--- config.mk ---
export PLATFORM = asap7
export DESIGN_NAME = dispatch_queue
export DESIGN_NICKNAME = d
export VERILOG_FILES = /design/src/rtl/dispatch_queue.sv
export SDC_FILE = /design/constraint.sdc
export NUM_CORES = 1
export LEC_CHECK = 0
export ABC_AREA = 1
export BUFFER_PORTS_ARGS = -buffer_cell BUFx4_ASAP7_75t_R
export CAP_MARGIN = 20
export CORE_UTILIZATION = 65
export CORNER = TC
export CTS_CLUSTER_DIAMETER = 5
export DETAILED_ROUTE_END_ITERATION = 12
export GPL_TIMING_DRIVEN = 0
export HOLD_SLACK_MARGIN = 5.0
export PLACE_DENSITY = 0.89
export SETUP_SLACK_MARGIN = 40.0
export SYNTH_ARGS = -nofsm -noshare
export SYNTH_HDL_FRONTEND = slang
export SYNTH_SLANG_ARGS = --single-unit
--- constraint.sdc ---
# times in ps, capacitances in fF
create_clock -name clk -period 1070 [get_ports clk]
set_clock_uncertainty 20 [all_clocks]
set_input_delay 214 -clock clk [delete_from_list [all_inputs] [get_ports clk]]
set_output_delay 214 -clock clk [all_outputs]
set_load 10 [all_outputs]
--- src/rtl/dispatch_queue.sv ---
// Dispatch queue: in-order issue buffer between rename and issue.
//
// Package C : shared physical-register and dispatch-instruction types.
//
// Module dispatch_queue
//   clk, rstn            : clock, async active-low reset
//   di_i / di_i_valid    : renamed instruction in; di_i_ready back-pressure
//   di_o / di_o_valid    : head instruction out, valid only when its sources are ready
//   di_o_ready           : downstream accepts di_o
//   wb_valid_i, wb_prd_i : writeback of a physical register (sets scoreboard, bypasses)
//   flush_i              : synchronous flush of queue contents and scoreboard
//   count_o              : registered occupancy, 0..DEPTH

package C;
  localparam int PRFSIZE      = 32;
  localparam int PREG_ID_BITS = $clog2(PRFSIZE);

  typedef logic [PREG_ID_BITS-1:0] preg_id_t;

  typedef struct packed {
    logic       rd_valid;
    logic       rs1_valid;
    logic       rs2_valid;
    logic [7:0] op;
  } si_t;

  typedef struct packed {
    si_t         si;
    preg_id_t    prd;
    preg_id_t    prs1;
    logic        prs1_renammed;
    preg_id_t    prs2;
    logic        prs2_renammed;
    logic [15:0] pc;
  } di_t;
endpackage

module dispatch_queue
  import C::*;
#(
  parameter int DEPTH = 4  // power of two, >= 2
) (
  input  logic                       clk,
  input  logic                       rstn,
  input  di_t                        di_i,
  input  logic                       di_i_valid,
  output logic                       di_i_ready,
  output di_t                        di_o,
  output logic                       di_o_valid,
  input  logic                       di_o_ready,
  input  logic                       wb_valid_i,
  input  preg_id_t                   wb_prd_i,
  input  logic                       flush_i,
  output logic [$clog2(DEPTH):0]     count_o
);

  localparam int PW = $clog2(DEPTH);
  localparam int CW = PW + 1;
  localparam logic [PW-1:0] PONE = PW'(1);
  localparam logic [CW-1:0] CONE = CW'(1);
  localparam logic [CW-1:0] FULL = CW'(DEPTH);

  logic [PW-1:0]      head_q, head_d;
  logic [PW-1:0]      tail_q, tail_d;
  logic [CW-1:0]      count_q, count_d;
  logic [PRFSIZE-1:0] sb_q, sb_d;
  di_t                mem_q [DEPTH];

  logic push, pop;
  logic rs1_rdy, rs2_rdy;
  di_t  head_e;

  // A source is ready when it is unused, not renamed, already written,
  // or being written back this very cycle.
  function automatic logic src_rdy(input logic v, input logic ren, input preg_id_t p,
                                   input logic [PRFSIZE-1:0] sb,
                                   input logic wbv, input preg_id_t wbp);
    return !v || !ren || sb[p] || (wbv && (wbp == p));
  endfunction

  assign head_e  = mem_q[head_q];
  assign rs1_rdy = src_rdy(head_e.si.rs1_valid, head_e.prs1_renammed, head_e.prs1,
                           sb_q, wb_valid_i, wb_prd_i);
  assign rs2_rdy = src_rdy(head_e.si.rs2_valid, head_e.prs2_renammed, head_e.prs2,
                           sb_q, wb_valid_i, wb_prd_i);

  // Ready is independent of di_o_ready: a full queue refuses even when popping.
  assign di_i_ready = (count_q != FULL) && !flush_i;
  assign di_o_valid = (count_q != '0) && rs1_rdy && rs2_rdy && !flush_i;
  assign di_o       = head_e;
  assign count_o    = count_q;

  assign push = di_i_valid && di_i_ready;
  assign pop  = di_o_valid && di_o_ready;

  always_comb begin
    head_d  = head_q;
    tail_d  = tail_q;
    count_d = count_q;
    sb_d    = sb_q;
    if (flush_i) begin
      head_d  = '0;
      tail_d  = '0;
      count_d = '0;
      sb_d    = '1;
    end else begin
      if (push) tail_d = tail_q + PONE;
      if (pop)  head_d = head_q + PONE;
      case ({push, pop})
        2'b10:   count_d = count_q + CONE;
        2'b01:   count_d = count_q - CONE;
        default: count_d = count_q;
      endcase
      if (wb_valid_i) sb_d[wb_prd_i] = 1'b1;
      // Clear applied after set so a new producer wins over a stale writeback.
      if (push && di_i.si.rd_valid) sb_d[di_i.prd] = 1'b0;
    end
  end

  always_ff @(posedge clk or negedge rstn) begin
    if (!rstn) begin
      head_q  <= '0;
      tail_q  <= '0;
      count_q <= '0;
      sb_q    <= '1;
    end else begin
      head_q  <= head_d;
      tail_q  <= tail_d;
      count_q <= count_d;
      sb_q    <= sb_d;
    end
  end

  // Payload storage is not reset; occupancy alone says what is live.
  always_ff @(posedge clk) begin
    if (push) mem_q[tail_q] <= di_i;
  end

endmodule

--- asap7_excerpts/config.mk ---
# Some lines of asap7/config.mk
# A value set with ?= is a default, which the design's own settings replace.
export DONT_USE_CELLS          = *x1p*_ASAP7* *xp*_ASAP7*
export DONT_USE_CELLS          += SDF* ICG*
export PLACE_DENSITY ?= 0.60
export MIN_ROUTING_LAYER       ?= M2
export MIN_CLK_ROUTING_LAYER   ?= M4
export MAX_ROUTING_LAYER       ?= M7
--- asap7_excerpts/tech.lef ---
# Some lines of asap7/lef/asap7_tech_1x_201209.lef
LAYER M1
  TYPE ROUTING ;
  DIRECTION VERTICAL ;
  PITCH 0.036 ;
  WIDTH 0.018 ;
END M1
LAYER M2
  TYPE ROUTING ;
  DIRECTION HORIZONTAL ;
  WIDTH 0.018 ;
  PITCH 0.045 0.036 ;
END M2
LAYER M3
  TYPE ROUTING ;
  DIRECTION VERTICAL ;
  PITCH 0.036 ;
  WIDTH 0.018 ;
END M3
LAYER M4
  TYPE ROUTING ;
  DIRECTION HORIZONTAL ;
  PITCH 0.048 ;
  WIDTH 0.024 ;
END M4
LAYER M5
  TYPE ROUTING ;
  DIRECTION VERTICAL ;
  PITCH 0.048 ;
  WIDTH 0.024 ;
END M5
LAYER M6
  TYPE ROUTING ;
  DIRECTION HORIZONTAL ;
  PITCH 0.064 ;
  WIDTH 0.032 ;
END M6
LAYER M7
  TYPE ROUTING ;
  DIRECTION VERTICAL ;
  PITCH 0.064 ;
  WIDTH 0.032 ;
  TYPE ROUTING ;
  DIRECTION VERTICAL ;
END M7
# Some lines of asap7/lef/asap7sc7p5t_28_R_1x_220121a.lef
SITE asap7sc7p5t
  CLASS CORE ;
  SIZE 0.054 BY 0.270 ;
END asap7sc7p5t
--- asap7_excerpts/setRC.tcl ---
# Some lines of asap7/setRC.tcl
# Resistance in kohm and capacitance in fF, per um of wire. Final timing uses extracted values instead.
set_layer_rc -layer M2 -resistance 4.62311E-02 -capacitance 1.84542E-01
set_layer_rc -layer M3 -resistance 3.63251E-02 -capacitance 1.53955E-01
set_layer_rc -layer M4 -resistance 2.03083E-02 -capacitance 1.89434E-01
set_layer_rc -layer M5 -resistance 1.93005E-02 -capacitance 1.71593E-01
set_layer_rc -layer M6 -resistance 1.18619E-02 -capacitance 1.76146E-01
set_layer_rc -layer M7 -resistance 1.25311E-02 -capacitance 1.47030E-01
set_wire_rc -signal -resistance 3.23151E-02 -capacitance 1.73323E-01
set_wire_rc -clock -resistance 5.13971E-02 -capacitance 1.44549E-01
--- asap7_excerpts/cells.lib ---
/* An excerpt, not the whole library; the values are those that the flow read. Cells: for some kinds
   of gate, the type with the most total area after synthesis of the first run. Some cells of the
   worst setup path after layout of the first run are included. Delay tables are given for some arcs
   of that path, cut to the rows and columns near its slews and loads. Of an arc's conditions, only
   those that set its delay on the path are kept. Units and nominal conditions, the same in each
   file, are given once. Other cells, attributes and tables are omitted. */
/* asap7/lib/NLDM/asap7sc7p5t_AO_RVT_TT_nldm_211120.lib.gz */
library (asap7sc7p5t_AO_RVT_TT_nldm_211120) {
  delay_model : table_lookup;
  capacitive_load_unit (1,ff);
  leakage_power_unit : "1pW";
  time_unit : "1ps";
  voltage_unit : "1V";
  input_threshold_pct_fall : 50;
  input_threshold_pct_rise : 50;
  nom_temperature : 25;
  nom_voltage : 0.7;
  output_threshold_pct_fall : 50;
  output_threshold_pct_rise : 50;
  slew_lower_threshold_pct_fall : 10;
  slew_lower_threshold_pct_rise : 10;
  slew_upper_threshold_pct_fall : 90;
  slew_upper_threshold_pct_rise : 90;
  operating_conditions (PVT_0P7V_25C) {
    process : 1;
    temperature : 25;
    voltage : 0.7;
  }
  lu_table_template (delay_template_7x7_x1) {
    variable_1 : input_net_transition;
    variable_2 : total_output_net_capacitance;
  }
  cell (AO21x1_ASAP7_75t_R) {
    area : 0.08748;
    leakage_power () {
      value : 121.333;
    }
    pin (Y) {
      direction : output;
      function : "(A1 * A2) + (B)";
    }
    pin (A1) {
      direction : input;
      capacitance : 0.556025;
      rise_capacitance : 0.556025;
      fall_capacitance : 0.547479;
    }
    pin (A2) {
      direction : input;
      capacitance : 0.57002;
      rise_capacitance : 0.57002;
      fall_capacitance : 0.56961;
    }
    pin (B) {
      direction : input;
      capacitance : 0.570737;
      rise_capacitance : 0.56451;
      fall_capacitance : 0.570737;
    }
  }
  cell (AOI21x1_ASAP7_75t_R) {
    area : 0.11664;
    pin (Y) {
      direction : output;
      function : "(!A1 * !B) + (!A2 * !B)";
      timing () {
        related_pin : "B";
        timing_sense : negative_unate;
        timing_type : combinational;
        when : "(A1 * !A2)";
        cell_rise (delay_template_7x7_x1) {
          index_1 ("20, 40");
          index_2 ("1.44, 2.88, 5.76");
          values ( \
            "17.9231, 23.5692, 34.8207", \
            "23.2923, 30.0869, 41.5055" \
          );
        }
      }
    }
    pin (A1) {
      direction : input;
      capacitance : 1.11252;
      rise_capacitance : 1.09883;
      fall_capacitance : 1.11252;
    }
    pin (A2) {
      direction : input;
      capacitance : 0.963289;
      rise_capacitance : 0.963289;
      fall_capacitance : 0.962465;
    }
    pin (B) {
      direction : input;
      capacitance : 1.13437;
      rise_capacitance : 1.13437;
      fall_capacitance : 1.1324;
    }
  }
}
/* asap7/lib/NLDM/asap7sc7p5t_INVBUF_RVT_TT_nldm_220122.lib.gz */
library (asap7sc7p5t_INVBUF_RVT_TT_nldm_211120) {
  lu_table_template (delay_template_7x7_x1) {
    variable_1 : input_net_transition;
    variable_2 : total_output_net_capacitance;
  }
  cell (BUFx4_ASAP7_75t_R) {
    area : 0.10206;
    pin (Y) {
      direction : output;
      function : "A";
      timing () {
        related_pin : "A";
        timing_sense : positive_unate;
        timing_type : combinational;
        cell_fall (delay_template_7x7_x1) {
          index_1 ("10, 20");
          index_2 ("5.76, 11.52");
          values ( \
            "31.5193, 37.4587", \
            "35.1102, 41.0524" \
          );
        }
      }
    }
    pin (A) {
      direction : input;
      capacitance : 0.538751;
      rise_capacitance : 0.538751;
      fall_capacitance : 0.538594;
    }
  }
  cell (INVx1_ASAP7_75t_R) {
    area : 0.04374;
    pin (Y) {
      direction : output;
      function : "!A";
      timing () {
        related_pin : "A";
        timing_sense : negative_unate;
        timing_type : combinational;
        cell_fall (delay_template_7x7_x1) {
          index_1 ("20, 40, 80");
          index_2 ("0.72, 1.44, 2.88");
          values ( \
            "10.1061, 13.3743, 18.4017", \
            "13.269, 17.8226, 24.5832", \
            "17.3575, 23.7179, 33.1966" \
          );
        }
      }
    }
    pin (A) {
      direction : input;
      capacitance : 0.619928;
      rise_capacitance : 0.619928;
      fall_capacitance : 0.619647;
    }
  }
}
/* asap7/lib/NLDM/asap7sc7p5t_OA_RVT_TT_nldm_211120.lib.gz */
library (asap7sc7p5t_OA_RVT_TT_nldm_211120) {
  lu_table_template (delay_template_7x7_x1) {
    variable_1 : input_net_transition;
    variable_2 : total_output_net_capacitance;
  }
  cell (OAI21x1_ASAP7_75t_R) {
    area : 0.11664;
    leakage_power () {
      value : 140.085;
    }
    pin (Y) {
      direction : output;
      function : "(!A1 * !A2) + (!B)";
      timing () {
        related_pin : "A1";
        timing_sense : negative_unate;
        timing_type : combinational;
        cell_rise (delay_template_7x7_x1) {
          index_1 ("10, 20, 40");
          index_2 ("1.44, 2.88");
          values ( \
            "14.727, 20.4185", \
            "18.023, 23.7343", \
            "23.4895, 30.292" \
          );
        }
      }
    }
    pin (A1) {
      direction : input;
      capacitance : 1.1124;
      rise_capacitance : 1.1124;
      fall_capacitance : 1.09705;
    }
    pin (A2) {
      direction : input;
      capacitance : 0.952497;
      rise_capacitance : 0.952497;
      fall_capacitance : 0.952422;
    }
    pin (B) {
      direction : input;
      capacitance : 1.25069;
      rise_capacitance : 1.24855;
      fall_capacitance : 1.25069;
    }
  }
}
/* asap7/lib/NLDM/asap7sc7p5t_SEQ_RVT_TT_nldm_220123.lib */
library (asap7sc7p5t_SEQ_RVT_TT_nldm_220123) {
  lu_table_template (delay_template_7x7) {
    variable_1 : input_net_transition;
    variable_2 : total_output_net_capacitance;
  }
  cell (DFFASRHQNx1_ASAP7_75t_R) {
    area : 0.37908;
    pin (QN) {
      direction : output;
      function : "IQN";
      timing () {
        related_pin : "CLK";
        timing_sense : non_unate;
        timing_type : rising_edge;
        cell_rise (delay_template_7x7) {
          index_1 ("5, 10, 20, 40");
          index_2 ("2.88, 5.76");
          values ( \
            "65.0016, 79.1087", \
            "66.7304, 80.8384", \
            "70.0939, 84.197", \
            "75.668, 89.7751" \
          );
        }
      }
    }
    pin (CLK) {
      direction : input;
      capacitance : 0.462899;
      rise_capacitance : 0.462899;
      fall_capacitance : 0.461096;
    }
    pin (D) {
      direction : input;
      capacitance : 0.561679;
      rise_capacitance : 0.561679;
      fall_capacitance : 0.558755;
    }
    pin (RESETN) {
      direction : input;
      capacitance : 0.73979;
      rise_capacitance : 0.73979;
      fall_capacitance : 0.737324;
    }
    pin (SETN) {
      direction : input;
      capacitance : 1.07945;
      rise_capacitance : 1.07724;
      fall_capacitance : 1.07945;
    }
    ff (IQN,IQNN) {
      clear : "!SETN";
      clocked_on : "CLK";
      next_state : "!D";
      preset : "!RESETN";
    }
  }
  cell (DFFHQNx1_ASAP7_75t_R) {
    area : 0.2916;
    leakage_power () {
      value : 229.737;
    }
    pin (QN) {
      direction : output;
      function : "IQN";
    }
    pin (CLK) {
      direction : input;
      capacitance : 0.474736;
      rise_capacitance : 0.474467;
      fall_capacitance : 0.474736;
    }
    pin (D) {
      direction : input;
      capacitance : 0.558822;
      rise_capacitance : 0.558822;
      fall_capacitance : 0.555706;
    }
    ff (IQN,IQNN) {
      clocked_on : "CLK";
      next_state : "!D";
    }
  }
}
/* asap7/lib/NLDM/asap7sc7p5t_SIMPLE_RVT_TT_nldm_211120.lib.gz */
library (asap7sc7p5t_SIMPLE_RVT_TT_nldm_211120) {
  lu_table_template (delay_template_7x7_x1) {
    variable_1 : input_net_transition;
    variable_2 : total_output_net_capacitance;
  }
  cell (NAND2x1_ASAP7_75t_R) {
    area : 0.08748;
    pin (Y) {
      direction : output;
      function : "(!A) + (!B)";
      timing () {
        related_pin : "B";
        timing_sense : negative_unate;
        timing_type : combinational;
        cell_rise (delay_template_7x7_x1) {
          index_1 ("20, 40, 80");
          index_2 ("0.72, 1.44");
          values ( \
            "13.3084, 16.7799", \
            "17.7759, 22.5123", \
            "24.1527, 30.6965" \
          );
        }
      }
    }
    pin (A) {
      direction : input;
      capacitance : 0.990183;
      rise_capacitance : 0.990183;
      fall_capacitance : 0.953971;
    }
    pin (B) {
      direction : input;
      capacitance : 0.990331;
      rise_capacitance : 0.988843;
      fall_capacitance : 0.990331;
    }
  }
  cell (NOR2x1_ASAP7_75t_R) {
    area : 0.08748;
    leakage_power () {
      value : 82.0628;
    }
    pin (Y) {
      direction : output;
      function : "(!A * !B)";
      timing () {
        related_pin : "A";
        timing_sense : negative_unate;
        timing_type : combinational;
        cell_fall (delay_template_7x7_x1) {
          index_1 ("10, 20, 40");
          index_2 ("0.72, 1.44, 2.88");
          values ( \
            "10.4794, 12.9493, 17.715", \
            "13.661, 16.4268, 21.2972", \
            "18.1092, 21.9899, 28.065" \
          );
        }
      }
    }
    pin (A) {
      direction : input;
      capacitance : 1.00136;
      rise_capacitance : 0.963743;
      fall_capacitance : 1.00136;
    }
    pin (B) {
      direction : input;
      capacitance : 1.01718;
      rise_capacitance : 1.01718;
      fall_capacitance : 1.01471;
    }
  }
}
; ---- Yosys cells after proc, flatten, opt, wreduce, memory -nomap -nowiden
; Memories as Yosys holds them, arrays and structs flattened.
; Cells that the tools add are included.
[word_totals]
regBits = 39
ramBits = 176
in_bits = 55
output_inout_bits = 49
mem_count = 1
[classes]
addsub = 4
magnitude_cmp = 6
n_eq_ne = 5
mux = 20
bitwise_logic = 3
n_reduce_logical = 26
[memory_table]
columns = name, depth, width, read_ports, rd_clocked_by_memory_dff, wr, line_no
row1 = mem_q, 4, 44, 1, 0, 1, 67  ; di_t mem_q [DEPTH];
[ops]
columns = cell, count
row1 = 32-bit two-way mux, 4
row2 = 32-bit AND, 1
row3 = 32-bit NOT, 1
row4 = 32-bit OR, 1
row5 = 5-bit by 6-bit less-than comparator with 1-bit output (second input constant), 4
row6 = 1-bit logical AND, 11
row7 = 1-bit binary-select mux with 5-bit select, 2
row8 = 1-bit demux with 5-bit select, 2
row9 = 5-bit equality test, 2
row10 = 5-bit by 1-bit >= comparator with 1-bit output (second input constant), 2
row11 = 2-bit two-way mux, 4
row12 = 1-bit logical OR, 6
row13 = 1-bit two-way mux, 6
row14 = 3-bit one-hot mux with 2 select lines, 1
row15 = 3-bit nonzero test, 2
row16 = 1-bit zero test, 5
row17 = 2-bit by 1-bit adder with 2-bit output (second input constant), 2
row18 = 2-bit nonzero test, 2
row19 = 3-bit by 1-bit adder with 3-bit output (second input constant), 1
row20 = 3-bit two-way mux, 1
row21 = 3-bit != test (second input constant), 1
row22 = 3-bit by 1-bit subtractor with 3-bit output (second input constant), 1
row23 = 2-bit by 1-bit equality test with 1-bit output (second input constant), 1
row24 = 2-bit equality test (second input constant), 1

; ---- Depth between registers and ports, before layout
; Gate-level depths: netlist of the first run.
; An unclocked memory read counts as a cell.
[logic_depth]
ltp_word = 12
ltp_mapped = 20
ltp_nobuf = 17

; ---- Worst setup path before layout of the first run
; No wires, ideal clock.
[synth_path]
path_type = reg-to-output
startpoint = register head_q[0]
endpoint = output port di_o_valid
arrival_time_ps = 409.4
setup_slack_ps = 426.6
path_stages_with_launch = 14
path_cell_list = DFFASRHQNx1 > BUFx6f > BUFx6f > BUFx3 > OAI21x1 > AO21x1 > OAI21x1 > INVx1 > OAI21x1 > AOI21x1 > OAI21x1 > INVx1 > NOR2x2 > NOR2x1
[synth_lines]
columns = item, line_no
row1 = start: declaration, 63  ; logic [PW-1:0] head_q, head_d;
row2 = start signal: assignment, 122  ; head_q <= '0;
row3 = start signal: assignment, 127  ; head_q <= head_d;
row4 = end: declaration, 49  ; output logic di_o_valid,

; ---- Worst setup path after layout of the first run
[layout_path]
startpoint = register head_q[1]
endpoint = output port di_o_valid
[layout_via]
elab_chain_len = 8
word_cells_on_any_way = 22
classes_between = eq/ne: 2 / mux: 4 / reduce/logical: 15 / memory: 1
[layout_lines]
columns = item, line_no
row1 = memory read 4 x 44 bit *, -
row2 = 1-bit binary-select mux with 5-bit select or 1-bit zero test (tied branches), 78  ; return !v || !ren || sb[p] || (wbv && (wbp == p));
row3 = 1-bit two-way mux (not written as such) or 1-bit logical OR (tied branches), 78
row4 = 1-bit logical OR (2 in a row), 78
row5 = 1-bit logical AND, 89  ; assign di_o_valid = (count_q != '0) && rs1_rdy && rs2_rdy && !flush_i;
row6 = 1-bit logical AND * (2 in a row), 89
; Mark *: on every way between the ends. The rest lies on a longest branch, timed or not. The select of a mux whose other input is x is not followed.

; ---- Cells and area after synthesis of the first run, for the excerpt's cell types
[synth_cells_by_type]
columns = cell, count, total_area_um2
row1 = DFFHQNx1, 176, 51.322
row2 = AO21x1, 350, 30.618
row3 = NOR2x1, 212, 18.546
row4 = DFFASRHQNx1, 39, 14.784
row5 = OAI21x1, 111, 12.947
row6 = NAND2x1, 110, 9.623
row7 = AOI21x1, 58, 6.765
row8 = INVx1, 89, 3.893
row9 = types not in the excerpt (23), 173, 16.825
row10 = all cells, 1318, 165.323

; ---- Slew, load and delay along the final worst setup path of the first run
; Loads are pin plus wire capacitance. Wire resistance can move a delay away from a plain table lookup.
[layout_path_start]
path_type = reg-to-output
launch_clock_arrival_ps = 102.3
[layout_path_arcs]
columns = cell, arc, edge_in_out, wire_delay_in_ps, input_transition_ps, load_fF, cell_delay_ps
row1 = DFFASRHQNx1, CLK->QN, rise->rise, 0.0, 16.0, 4.44, 76.0
row2 = INVx2, A->Y, rise->fall, 0.9, 54.8, 4.80, 24.5
row3 = BUFx3, A->Y, fall->fall, 0.2, 30.2, 12.87, 38.6
row4 = BUFx3, A->Y, fall->fall, 1.2, 35.7, 12.12, 39.5
row5 = AOI21x1, B->Y, fall->rise, 0.6, 34.0, 2.77, 27.5
row6 = NOR2x1, B->Y, rise->fall, 0.5, 35.1, 9.65, 45.8
row7 = NAND2x1, B->Y, fall->rise, 2.8, 77.8, 1.11, 27.2
row8 = AOI21x1, A2->Y, rise->fall, 0.1, 29.2, 1.27, 14.3
row9 = OAI21x1, A1->Y, fall->rise, 0.1, 19.6, 1.51, 18.1
row10 = AOI21x1, A1->Y, rise->fall, 0.2, 22.2, 1.32, 14.9
row11 = OAI21x1, A1->Y, fall->rise, 0.1, 20.3, 2.18, 21.0
row12 = INVx1, A->Y, rise->fall, 0.2, 27.8, 2.01, 17.3
row13 = NOR2x2, A->Y, fall->rise, 0.2, 20.4, 3.63, 17.9
row14 = NOR2x1, A->Y, rise->fall, 0.4, 23.1, 0.61, 13.9
row15 = BUFx4, A->Y, fall->fall, 0.0, 14.4, 10.11, 37.2
[layout_path_end]
arrival_time_ps = 544.2
required_ps = 836.0
setup_slack_ps = 291.8

==> results.json, run 1 <==
{
  "run_status": "finished clean",
  "min_period_ps": 778.2,
  "detail_route.first_pass.iterations": 4,
  "drtAntennaViolNets": 0,
  "synth_cell_type_count": 31,
  "cts-buffers-inserted": 29,
  "worst_slew_margin_rel_pct": 57.75,
  "postSynthRegisterBits": 215,
  "crit_path_top_cell_by_count": "AOI21x1",
  "combPwrFrac_pct": 48.6,
  "nets": 1541,
  "p_int_mw": 0.7747,
  "post_cts.resized_instances": 0,
  "cts_tree": "done",
  "synthesis.area_per_instance_sq_um": 0.1254,
  "path_cells": "INVx2, BUFx3, BUFx3, AOI21x1, NOR2x1, NAND2x1, AOI21x1, OAI21x1, AOI21x1, OAI21x1, INVx1, NOR2x2, NOR2x1, BUFx4",
  "grt_setup_unrepaired": "no",
  "synth_area_leader_cell": "DFFHQNx1",
  "yosysSeqAreaShare_pct": 39.99,
  "post_synth_most_frequent_cells": "AO21x1 (350), NOR2x1 (212), DFFHQNx1 (176)",
  "critical_setup_path_kind": "flop to output pin",
  "synth_cells": 1318,
  "portBuffers": 99,
  "p_seq_share_pct": 34.7,
  "insertedDiodeCount": 0,
  "drt_first_iter_violations": 250,
  "grt.overflow.total": 0,
  "io_pins": 104,
  "cts.hold.buffers_added": 0,
  "placed_wire_length_estimate_um": 2667,
  "finalWirelength_um": 3623,
  "synth.most_common_cell": "AO21x1",
  "max-vdd-ir-drop_uv": 3589,
  "hold_class": "flop to flop",
  "crit_family": "buffers and inverters",
  "core-area_sq_um": 248.6,
  "synthesis.yosys.warnings": 1,
  "drv_slew": 0,
  "path_max_fanout": 10,
  "fp.dieH_um": 17.95,
  "drt-wirelength-per-cell_um": 2.231,
  "syn-cell-area_sq_um": 165.3,
  "total_leakage_power_nw": 156.3,
  "power_per_cell_area_nw_per_um2": 6931,
  "switching_share_pct": 40.58,
  "grt_pass1_vias": 11410,
  "max-clock-path-buffers": 3,
  "start_util_pct": 66.50,
  "timing.critical_path.arrival_ps": 544,
  "yosysTopAreaCellShare_pct": 31.04,
  "setup_violations": 0,
  "post_cts.repair.setup_buffers": 0,
  "cts.clk_slew.worst_paths_ps": 16,
  "timing.critical_path.slowest_cell_delay_ps": 76,
  "area.growth.synth_to_final_pct": 13.81,
  "layout_worst_path_cycle_share_pct": 72.72,
  "detailroute.via_count": 12260,
  "cts-htree-levels": 1,
  "worst_pin_slew_ps": 135.2,
  "die_w_um": 17.95,
  "timing.critical_path.required_ps": 836,
  "crit_path_start_kind": "flop",
  "post_drt_via_cell_ratio": 7.550,
  "place.gp.congestion": 0.5708,
  "critical_path_endpoint_category": "output pin",
  "grt_first_pass_wirelength_um": 5672,
  "worst_path_max_delay_cell": "DFFASRHQNx1",
  "final_design_area_no_fill_sq_um": 188.2,
  "timing.fmax_ghz": 1.285,
  "synth.area.top_cells": "DFFHQNx1 (31%), AO21x1 (19%), NOR2x1 (11%)",
  "clkLatencyLatePin_ps": 104,
  "max_cap_violations": 0,
  "grt_max_degree": 40,
  "async_reset_ff_share_pct": 18.14,
  "clk_root_buffer_cell": "BUFx4",
  "reg2reg_from": "head_q[1]$_DFFE_PN0P_",
  "p_switching_mw": 0.5291,
  "drive_gt1_share_pct": 18.90,
  "setup_total_negative_slack_ps": 0,
  "grt_usage_pct": 13.41,
  "min-delay-start": "mem_q[3][35]$_DFFE_PP_",
  "crit_path_start": "head_q[1]$_DFFE_PN0P_",
  "final_hold_viol_count": 0,
  "cts_sinks": 215,
  "pwr-share-clk_pct": 16.8,
  "die_area_sq_um": 322.1,
  "number_of_buffers_and_inverters_on_the_critical_path": 5,
  "synth_flop_cell": "DFFHQNx1",
  "timing.hold.ws_ps": 51.32,
  "placed_area_sq_um": 180.5,
  "drcViolationCount": 0,
  "std_cell_rows": 58
}
## final timing paths
check	to	slack (ps)	cells past startpoint
max	di_o_valid	292	14
min	mem_q[3][35]$_DFFE_PP_	51	2
max reg2reg	count_o[2]$_DFFE_PN0P_	535	17
min reg2reg	mem_q[3][35]$_DFFE_PP_	51	2
max in group asynchronous	sb_q[19]$_DFF_PN1_	840	1
min in group asynchronous	count_o[2]$_DFFE_PN0P_	111	1
## power by group through the flow
stage	Combinational, mW	Clock [mW]	Sequential [mW]
floorplan	0.528	0	0.452
global placement	0.625	0	0.457
detailed placement	0.631	0	0.459
CTS	0.633	0.218	0.452
global route	0.657	0.227	0.456
finish	0.633	0.219	0.452
## area by class of cell
type                            count  area [sq um]
Multi-Input combinational cell    924         88.17
Sequential cell                   215         66.11
Fill cell                        1291         60.46
Timing Repair Buffer               99         10.10
Clock buffer                       46         7.071
Buffer                             85         6.853
Inverter                           93         4.155
Tap cell                          116         3.383
Tie cell                           39         1.706
Clock inverter                      7        0.6124
## per-layer routing
layer  wire length (um)  global-route usage (%)  part of all wire [%]  vias up
M1                    -                       -                     -     4662
M2                 1251                   31.09                    35     6566
M3                 1844                   28.72                    51      932
M4                  441                   2.972                    12      102
M5                   87                   2.182                   2.4        0
M6                    0                       0                     0        0
M7                    0                       0                     0        -
## worst reg2reg max path, delay by kind of cell (launching register included)
kind	cells	stage delay, ps
compound gates	6	115
buf+inv	4	122
flops	1	76
simple gates	7	178
## stage by stage
stage | power (mW) | utilization [%] | std cells | setup WS, ps
after global placement | 1.082 | 72.59 | 1571 | 405.4
after CTS | 1.304 | 75.68 | 1624 | 294.4
after floorplan | 0.9794 | - | 1356 | 426.6
after global routing | 1.340 | 75.68 | 1624 | 275.1
after detailed placement | 1.089 | 72.59 | 1571 | 403.7
final | 1.304 | 75.68 | 1624 | 291.8
## flip-flops by register name, summed over array words and instances, names as in the netlist
signal   flops
mem_q      176
tail_q       2
count_o      3
head_q       2
sb_q        32
## cell usage in the layout (no fill, tap or decap), types with 2 or more instances in the layout
master	count
XOR2x2	8
OA21x2	7
NOR2x2	13
BUFx10	2
BUFx2	80
BUFx8	26
NAND3x1	2
DFFASRHQNx1	39
AND2x2	7
BUFx4f	9
BUFx6f	2
INVx1	89
OR2x2	3
AO21x1	350
OAI21x1	111
NOR2x1	212
INVx5	2
BUFx3	6
NAND2x2	2
OAI22x1	3
TIEHIx1	39
INVx3	4
DFFHQNx1	176
NAND2x1	110
AND3x1	23
BUFx4	102
INVx2	3
AOI21x1	58
BUFx12f	2
OR3x1	10
## kinds of logic (layout without fill, tap and decap cells)
family / after synthesis / in the layout / synth area share, %
and+or+nand+nor: 385 / 385 / 21.27
other: 1 / 39 / 0.02646
AOI/OAI and AO/OA: 531 / 531 / 31.28
buffers and inverters: 178 / 330 / 6.658
xor gates and xnor gates: 8 / 8 / 0.7761
DFF: 215 / 215 / 39.99
Power figures use the tool's default switching activity.
==> run 2: changes to the inputs <==
Settings changed: CORE_UTILIZATION 65 to 61, PLACE_DENSITY 0.89 to 0.85.
Clock period 1070 ps to 780 ps, I/O delays scaled along.
==> run 2 against run 1 <==
Net effect:
- sequential power rose by 37%
- setup slack lost 230 ps
- critical endpoint unchanged
- largest cell class unchanged
- die area rose by 5.8%
- hold slack worse by 1.1 ps
- global-route usage shrank 0.85 points
- combinational power increased by 37%
- first-iteration DRC count decreased by 22%
- critical path depth did not move
==> results.json, run 2 (synthesized netlist as in run 1, its figures left out) <==
{
  "post_cts.repair.setup_buffers": 0,
  "pwr-share-clk_pct": 15.0,
  "r2r-end": "count_o[2]$_DFFE_PN0P_",
  "switching_share_pct": 41.04,
  "final.fill_count": 1388,
  "crit_path_start_kind": "flop",
  "critical_path_endpoint_category": "output pin",
  "io_pins": 104,
  "depth_of_the_most_critical_reg_to_reg_path": 17,
  "drcViolationCount": 0,
  "final_design_area_no_fill_sq_um": 187.2,
  "worst_slew_margin_rel_pct": 59.68,
  "endpoint": "di_o_valid",
  "critical_setup_path_kind": "flop to output pin",
  "timing.fmax_ghz": 1.386,
  "total_leakage_power_nw": 154.5,
  "final_cell_mix": "AO21x1 (350), NOR2x1 (212), DFFHQNx1 (176)",
  "drtAntennaViolNets": 0,
  "setup_violations": 0,
  "core-area_sq_um": 265.9,
  "max_reg_flops": 176,
  "timing.critical_path.required_ps": 604,
  "drive_gt1_share_pct": 18.52,
  "area.growth.synth_to_final_pct": 13.24,
  "p_int_mw": 1.031,
  "m3WireLength_um": 1762,
  "cts_sinks": 215,
  "min_period_ps": 721.3,
  "max_cap_violations": 0,
  "finalPower_mw": 1.748,
  "placed_area_sq_um": 180.6,
  "cts_tree": "done",
  "detail_route.first_pass.iterations": 4,
  "layout_worst_path_cycle_share_pct": 92.47,
  "grt_usage_pct": 12.56,
  "fp.dieH_um": 18.46,
  "nets": 1541,
  "cts.hold.buffers_added": 0,
  "grt_max_degree": 40,
  "reg2reg_from": "head_q[1]$_DFFE_PN0P_",
  "post_cts.resized_instances": 0,
  "max-clock-path-buffers": 3,
  "run_status": "finished clean",
  "detailed_routing_wirelength_on_m2_um": 1302,
  "insertedDiodeCount": 0,
  "place.gp.congestion": 0.5770,
  "p_switching_mw": 0.7175,
  "portBuffers": 99,
  "largest-register": "mem_q",
  "p_seq_share_pct": 35.5,
  "timing.critical_path.arrival_ps": 545,
  "setup_total_negative_slack_ps": 0,
  "grt_pass1_vias": 11080,
  "detailroute.via_count": 12250,
  "cts-buffers-inserted": 29,
  "post_drt_via_cell_ratio": 7.559,
  "finalWirelength_um": 3587,
  "rrSetupSlack_ps": 245,
  "drt-wirelength-per-cell_um": 2.213,
  "crit_path_start": "head_q[1]$_DFFE_PN0P_",
  "path_max_fanout": 10,
  "grt_setup_unrepaired": "no",
  "worst_pin_slew_ps": 129.0,
  "route.m4.wl_um": 424,
  "placed_wire_length_estimate_um": 2653,
  "start_util_pct": 62.17,
  "power_per_cell_area_nw_per_um2": 9340,
  "drt_first_iter_violations": 196,
  "final_hold_viol_count": 0,
  "die_area_sq_um": 340.8,
  "cts.clk_slew.worst_paths_ps": 16,
  "combPwrFrac_pct": 49.6,
  "clk_root_buffer_cell": "BUFx4",
  "grt_first_pass_wirelength_um": 5640,
  "grt.overflow.total": 0,
  "clkLatencyLatePin_ps": 104,
  "std_cell_rows": 60,
  "cts-htree-levels": 1,
  "die_w_um": 18.46,
  "drv_slew": 0,
  "final_common_cell": "AO21x1",
  "max-vdd-ir-drop_uv": 5858,
  "hold_class": "primary input to asynchronous set/reset pin"
}
## run 2: power groups by stage
| stage | Sequential, mW | Clock [mW] | Combinational, mW |
|---|---|---|---|
| floorplan | 0.620 | 0 | 0.724 |
| global placement | 0.627 | 0 | 0.858 |
| detailed placement | 0.629 | 0 | 0.865 |
| CTS | 0.619 | 0.262 | 0.868 |
| global route | 0.626 | 0.274 | 0.900 |
| finish | 0.620 | 0.262 | 0.866 |
## run 2: worst min-delay path by stage
stage / slack (ps) / startpoint / endpoint / cells past startpoint
floorplan: 49 / mem_q[1][37]$_DFFE_PP_ / mem_q[1][37]$_DFFE_PP_ / 2
global placement: 50 / mem_q[2][4]$_DFFE_PP_ / mem_q[2][4]$_DFFE_PP_ / 2
detailed placement: 51 / mem_q[1][10]$_DFFE_PP_ / mem_q[1][10]$_DFFE_PP_ / 2
CTS: 50 / rstn / count_o[2]$_DFFE_PN0P_ / 1
global route: 45 / rstn / count_o[2]$_DFFE_PN0P_ / 1
finish: 50 / rstn / count_o[2]$_DFFE_PN0P_ / 1
## run 2: per-stage QoR
step	setup WS [ps]	cells	hold WS [ps]	utilization [%]
3_3_place_gp	175.8	1575	50.47	67.91
2_1_floorplan	194.6	1356	49.02	-
4_1_cts	64.69	1621	50.36	70.39
3_5_place_dp	174.5	1575	50.59	67.91
5_1_grt	43.63	1621	44.53	70.39
6_report	58.73	1621	50.23	70.39
## run 2: area by class of cell
type / count / area (sq um) / area share (%)
clock buffer: 37 / 5.642 / 3.014
tap: 120 / 3.499 / 1.869
tie: 39 / 1.706 / 0.9112
inverter: 93 / 4.155 / 2.220
multi-input combinational: 924 / 88.17 / 47.10
clock inverter: 9 / 0.9769 / 0.5218
timing repair buffer: 99 / 10.10 / 5.397
sequential: 215 / 66.11 / 35.31
buffer: 85 / 6.853 / 3.660
## run 2: critical path, cell delays in order, from the launching register on
cell         delay, ps
DFFASRHQNx1         76
INVx2               25
BUFx3               39
BUFx3               40
AOI21x1             28
NOR2x1              47
NAND2x1             27
AOI21x1             14
OAI21x1             17
AOI21x1             14
OAI21x1             20
INVx1               17
NOR2x2              18
NOR2x1              14
BUFx4               37
## run 2: routing by layer
layer	vias up	share of wire [%]	global-route usage [%]
M1	4655	-	-
M2	6618	36	29.99
M3	876	49	26.00
M4	104	12	2.897
M5	0	2.7	2.250
M6	0	0	0
M7	-	0	0
==> run 3: changes to the inputs <==
Settings changed: CORE_UTILIZATION 61 to 55, PLACE_DENSITY 0.85 to 0.78.
==> run 3 against run 2 <==
Net effect:
- hold slack better by 0.66 ps
- setup slack better by 16 ps
- final area up 1.9%
- non-clock buffer count unchanged
- clock-buffer cell count up 13
- register-to-register slack better by 9 ps
- fmax up 2.3%
- global-route usage down 0.48 points
- via count down 0.98%
- flip-flop and latch count unchanged
- wire length up 2.9%
- critical path depth unchanged
- critical endpoint unchanged
==> results.json, run 3 (synthesized netlist as in run 1, its figures left out) <==
{
  "critical_path_endpoint_category": "output pin",
  "portBuffers": 99,
  "reg2reg_from": "head_q[1]$_DFFE_PN0P_",
  "post_layout_nonfiller_instances": 1641,
  "std_cell_rows": 63,
  "max-vdd-ir-drop_uv": 4814,
  "finalWirelength_um": 3691,
  "grt_max_degree": 40,
  "cts-buffers-inserted": 34,
  "post_cts.resized_instances": 0,
  "drcViolationCount": 0,
  "run_status": "finished clean",
  "area.growth.synth_to_final_pct": 15.39,
  "drtAntennaViolNets": 0,
  "placed_area_sq_um": 180.8,
  "timing.fmax_ghz": 1.418,
  "timing.critical_path.required_ps": 604,
  "layout_worst_path_cycle_share_pct": 90.43,
  "grt_pass1_vias": 11260,
  "timing.critical_path.arrival_ps": 529,
  "timing.critical_path.slowest_cell_delay_ps": 73,
  "endpoint": "di_o_valid",
  "cts_sinks": 215,
  "drt-wirelength-per-cell_um": 2.249,
  "setup_violations": 0,
  "depth_of_the_most_critical_reg_to_reg_path": 17,
  "nets": 1546,
  "drive_gt1_share_pct": 19.21,
  "placed_wire_length_estimate_um": 2698,
  "crit_path_start": "head_q[1]$_DFFE_PN0P_",
  "final_cell_mix": "AO21x1 (350), NOR2x1 (212), DFFHQNx1 (176)",
  "crit_family": "buffers and inverters",
  "r2r-end": "count_o[2]$_DFFE_PN0P_",
  "core-area_sq_um": 293.9,
  "drt_first_iter_violations": 256,
  "rrSetupSlack_ps": 255,
  "cts_tree": "done",
  "number_of_buffers_and_inverters_on_the_critical_path": 5,
  "die_w_um": 19.34,
  "insertedDiodeCount": 0,
  "layout_setup_ws_ps": 74.65,
  "path_cells": "INVx2, BUFx3, BUFx3, AOI21x1, NOR2x1, NAND2x1, AOI21x1, OAI21x1, AOI21x1, OAI21x1, INVx1, NOR2x2, NOR2x1, BUFx4",
  "grt_setup_unrepaired": "no",
  "post_drt_via_cell_ratio": 7.394,
  "die_area_sq_um": 373.9,
  "worst_slew_margin_rel_pct": 57.01,
  "max-clock-path-buffers": 3,
  "finalPower_mw": 1.860,
  "worst_pin_slew_ps": 137.6,
  "min_period_ps": 705.4,
  "detailroute.via_count": 12130,
  "grt.overflow.total": 0,
  "detail_route.first_pass.iterations": 4,
  "power_per_cell_area_nw_per_um2": 9750,
  "io_pins": 104,
  "setup_total_negative_slack_ps": 0,
  "max_cap_violations": 0,
  "start_util_pct": 56.25,
  "final_design_area_no_fill_sq_um": 190.8,
  "crit_path_top_cell_by_count": "AOI21x1",
  "clk_root_buffer_cell": "BUFx4",
  "cts.clk_slew.worst_paths_ps": 15,
  "drv_slew": 0,
  "final_hold_viol_count": 0,
  "crit_path_start_kind": "flop",
  "worstSetupPathDepth": 14,
  "fp.dieH_um": 19.34,
  "grt_first_pass_wirelength_um": 5749,
  "cts.hold.buffers_added": 0,
  "grt_usage_pct": 12.08,
  "largest-register": "mem_q",
  "place.gp.congestion": 0.6006,
  "final_common_cell": "AO21x1",
  "total_leakage_power_nw": 160.0,
  "cts-htree-levels": 2,
  "max_reg_flops": 176,
  "path_max_fanout": 10,
  "hold_class": "flop to flop",
  "post_cts.repair.setup_buffers": 0,
  "placed_cells": 1581,
  "worst_path_max_delay_cell": "DFFASRHQNx1",
  "clkLatencyLatePin_ps": 94,
  "critical_setup_path_kind": "flop to output pin",
  "placement.setup.worst_slack_ps": 174.7
}
## run 3: cell types whose count changed in the layout (fill, tap and decap cells not counted)
cell and change:
BUFx24 +4, BUFx4f +4, BUFx8 +4, INVx6 +4
BUFx10 +3, BUFx2 -3, INVx3 -3, BUFx4 +1
CKINVDCx5p33 -1, INVx1 +1
## run 3: power by group
part / internal [mW] / switching, mW / leakage, nW
Clock: 0.235 / 0.138 / 13.8
Sequential: 0.532 / 0.0880 / 47.6
Combinational: 0.359 / 0.508 / 98.5
## run 3: final cells by class
cell class	count	area (sq um)
sequential	215	66.11
tie	39	1.706
inverter	93	4.155
clock buffer	50	9.054
timing repair buffer	99	10.10
multi-input combinational	924	88.17
tap	126	3.674
fill	1626	103.2
clock inverter	10	0.9477
buffer	85	6.853
## run 3: worst reg2reg max path: stages (launching register included)
cell and delay [ps]:
DFFASRHQNx1 73, INVx2 25, BUFx3 39, BUFx3 41
AOI21x1 28, NOR2x1 47, NAND2x1 31, AOI21x1 14
OAI21x1 16, AOI21x1 15, OAI21x1 20, INVx1 17
NOR2x2 18, NOR3x2 25, NAND3x1 23, OAI21x1 19
AND2x2 27, NOR2x2 10
## run 3: per-stage QoR
stage	hold slack, ps	util (%)
2_1_floorplan	49.02	-
3_3_place_gp	50.51	61.50
3_5_place_dp	50.55	61.50
4_1_cts	51.35	64.90
5_1_grt	52.41	64.90
6_report	50.89	64.90
## run 3: worst min-delay path by stage
stage | endpoint | from | slack, ps | cells past startpoint
global route | mem_q[0][14]$_DFFE_PP_ | mem_q[0][14]$_DFFE_PP_ | 52 | 2
detailed placement | mem_q[1][34]$_DFFE_PP_ | mem_q[1][34]$_DFFE_PP_ | 51 | 2
floorplan | mem_q[1][37]$_DFFE_PP_ | mem_q[1][37]$_DFFE_PP_ | 49 | 2
global placement | mem_q[3][4]$_DFFE_PP_ | mem_q[3][4]$_DFFE_PP_ | 51 | 2
CTS | mem_q[2][33]$_DFFE_PP_ | mem_q[2][33]$_DFFE_PP_ | 51 | 2
finish | mem_q[1][22]$_DFFE_PP_ | mem_q[1][22]$_DFFE_PP_ | 51 | 2
## run 3: metal layers
metal | vias up | track usage (%) | wire [um]
M4 | 104 | 2.534 | 378
M7 | - | 0 | 0
M3 | 770 | 24.67 | 1800
M2 | 6585 | 29.15 | 1409
M6 | 0 | 0 | 0
M1 | 4674 | - | -
M5 | 0 | 2.439 | 102
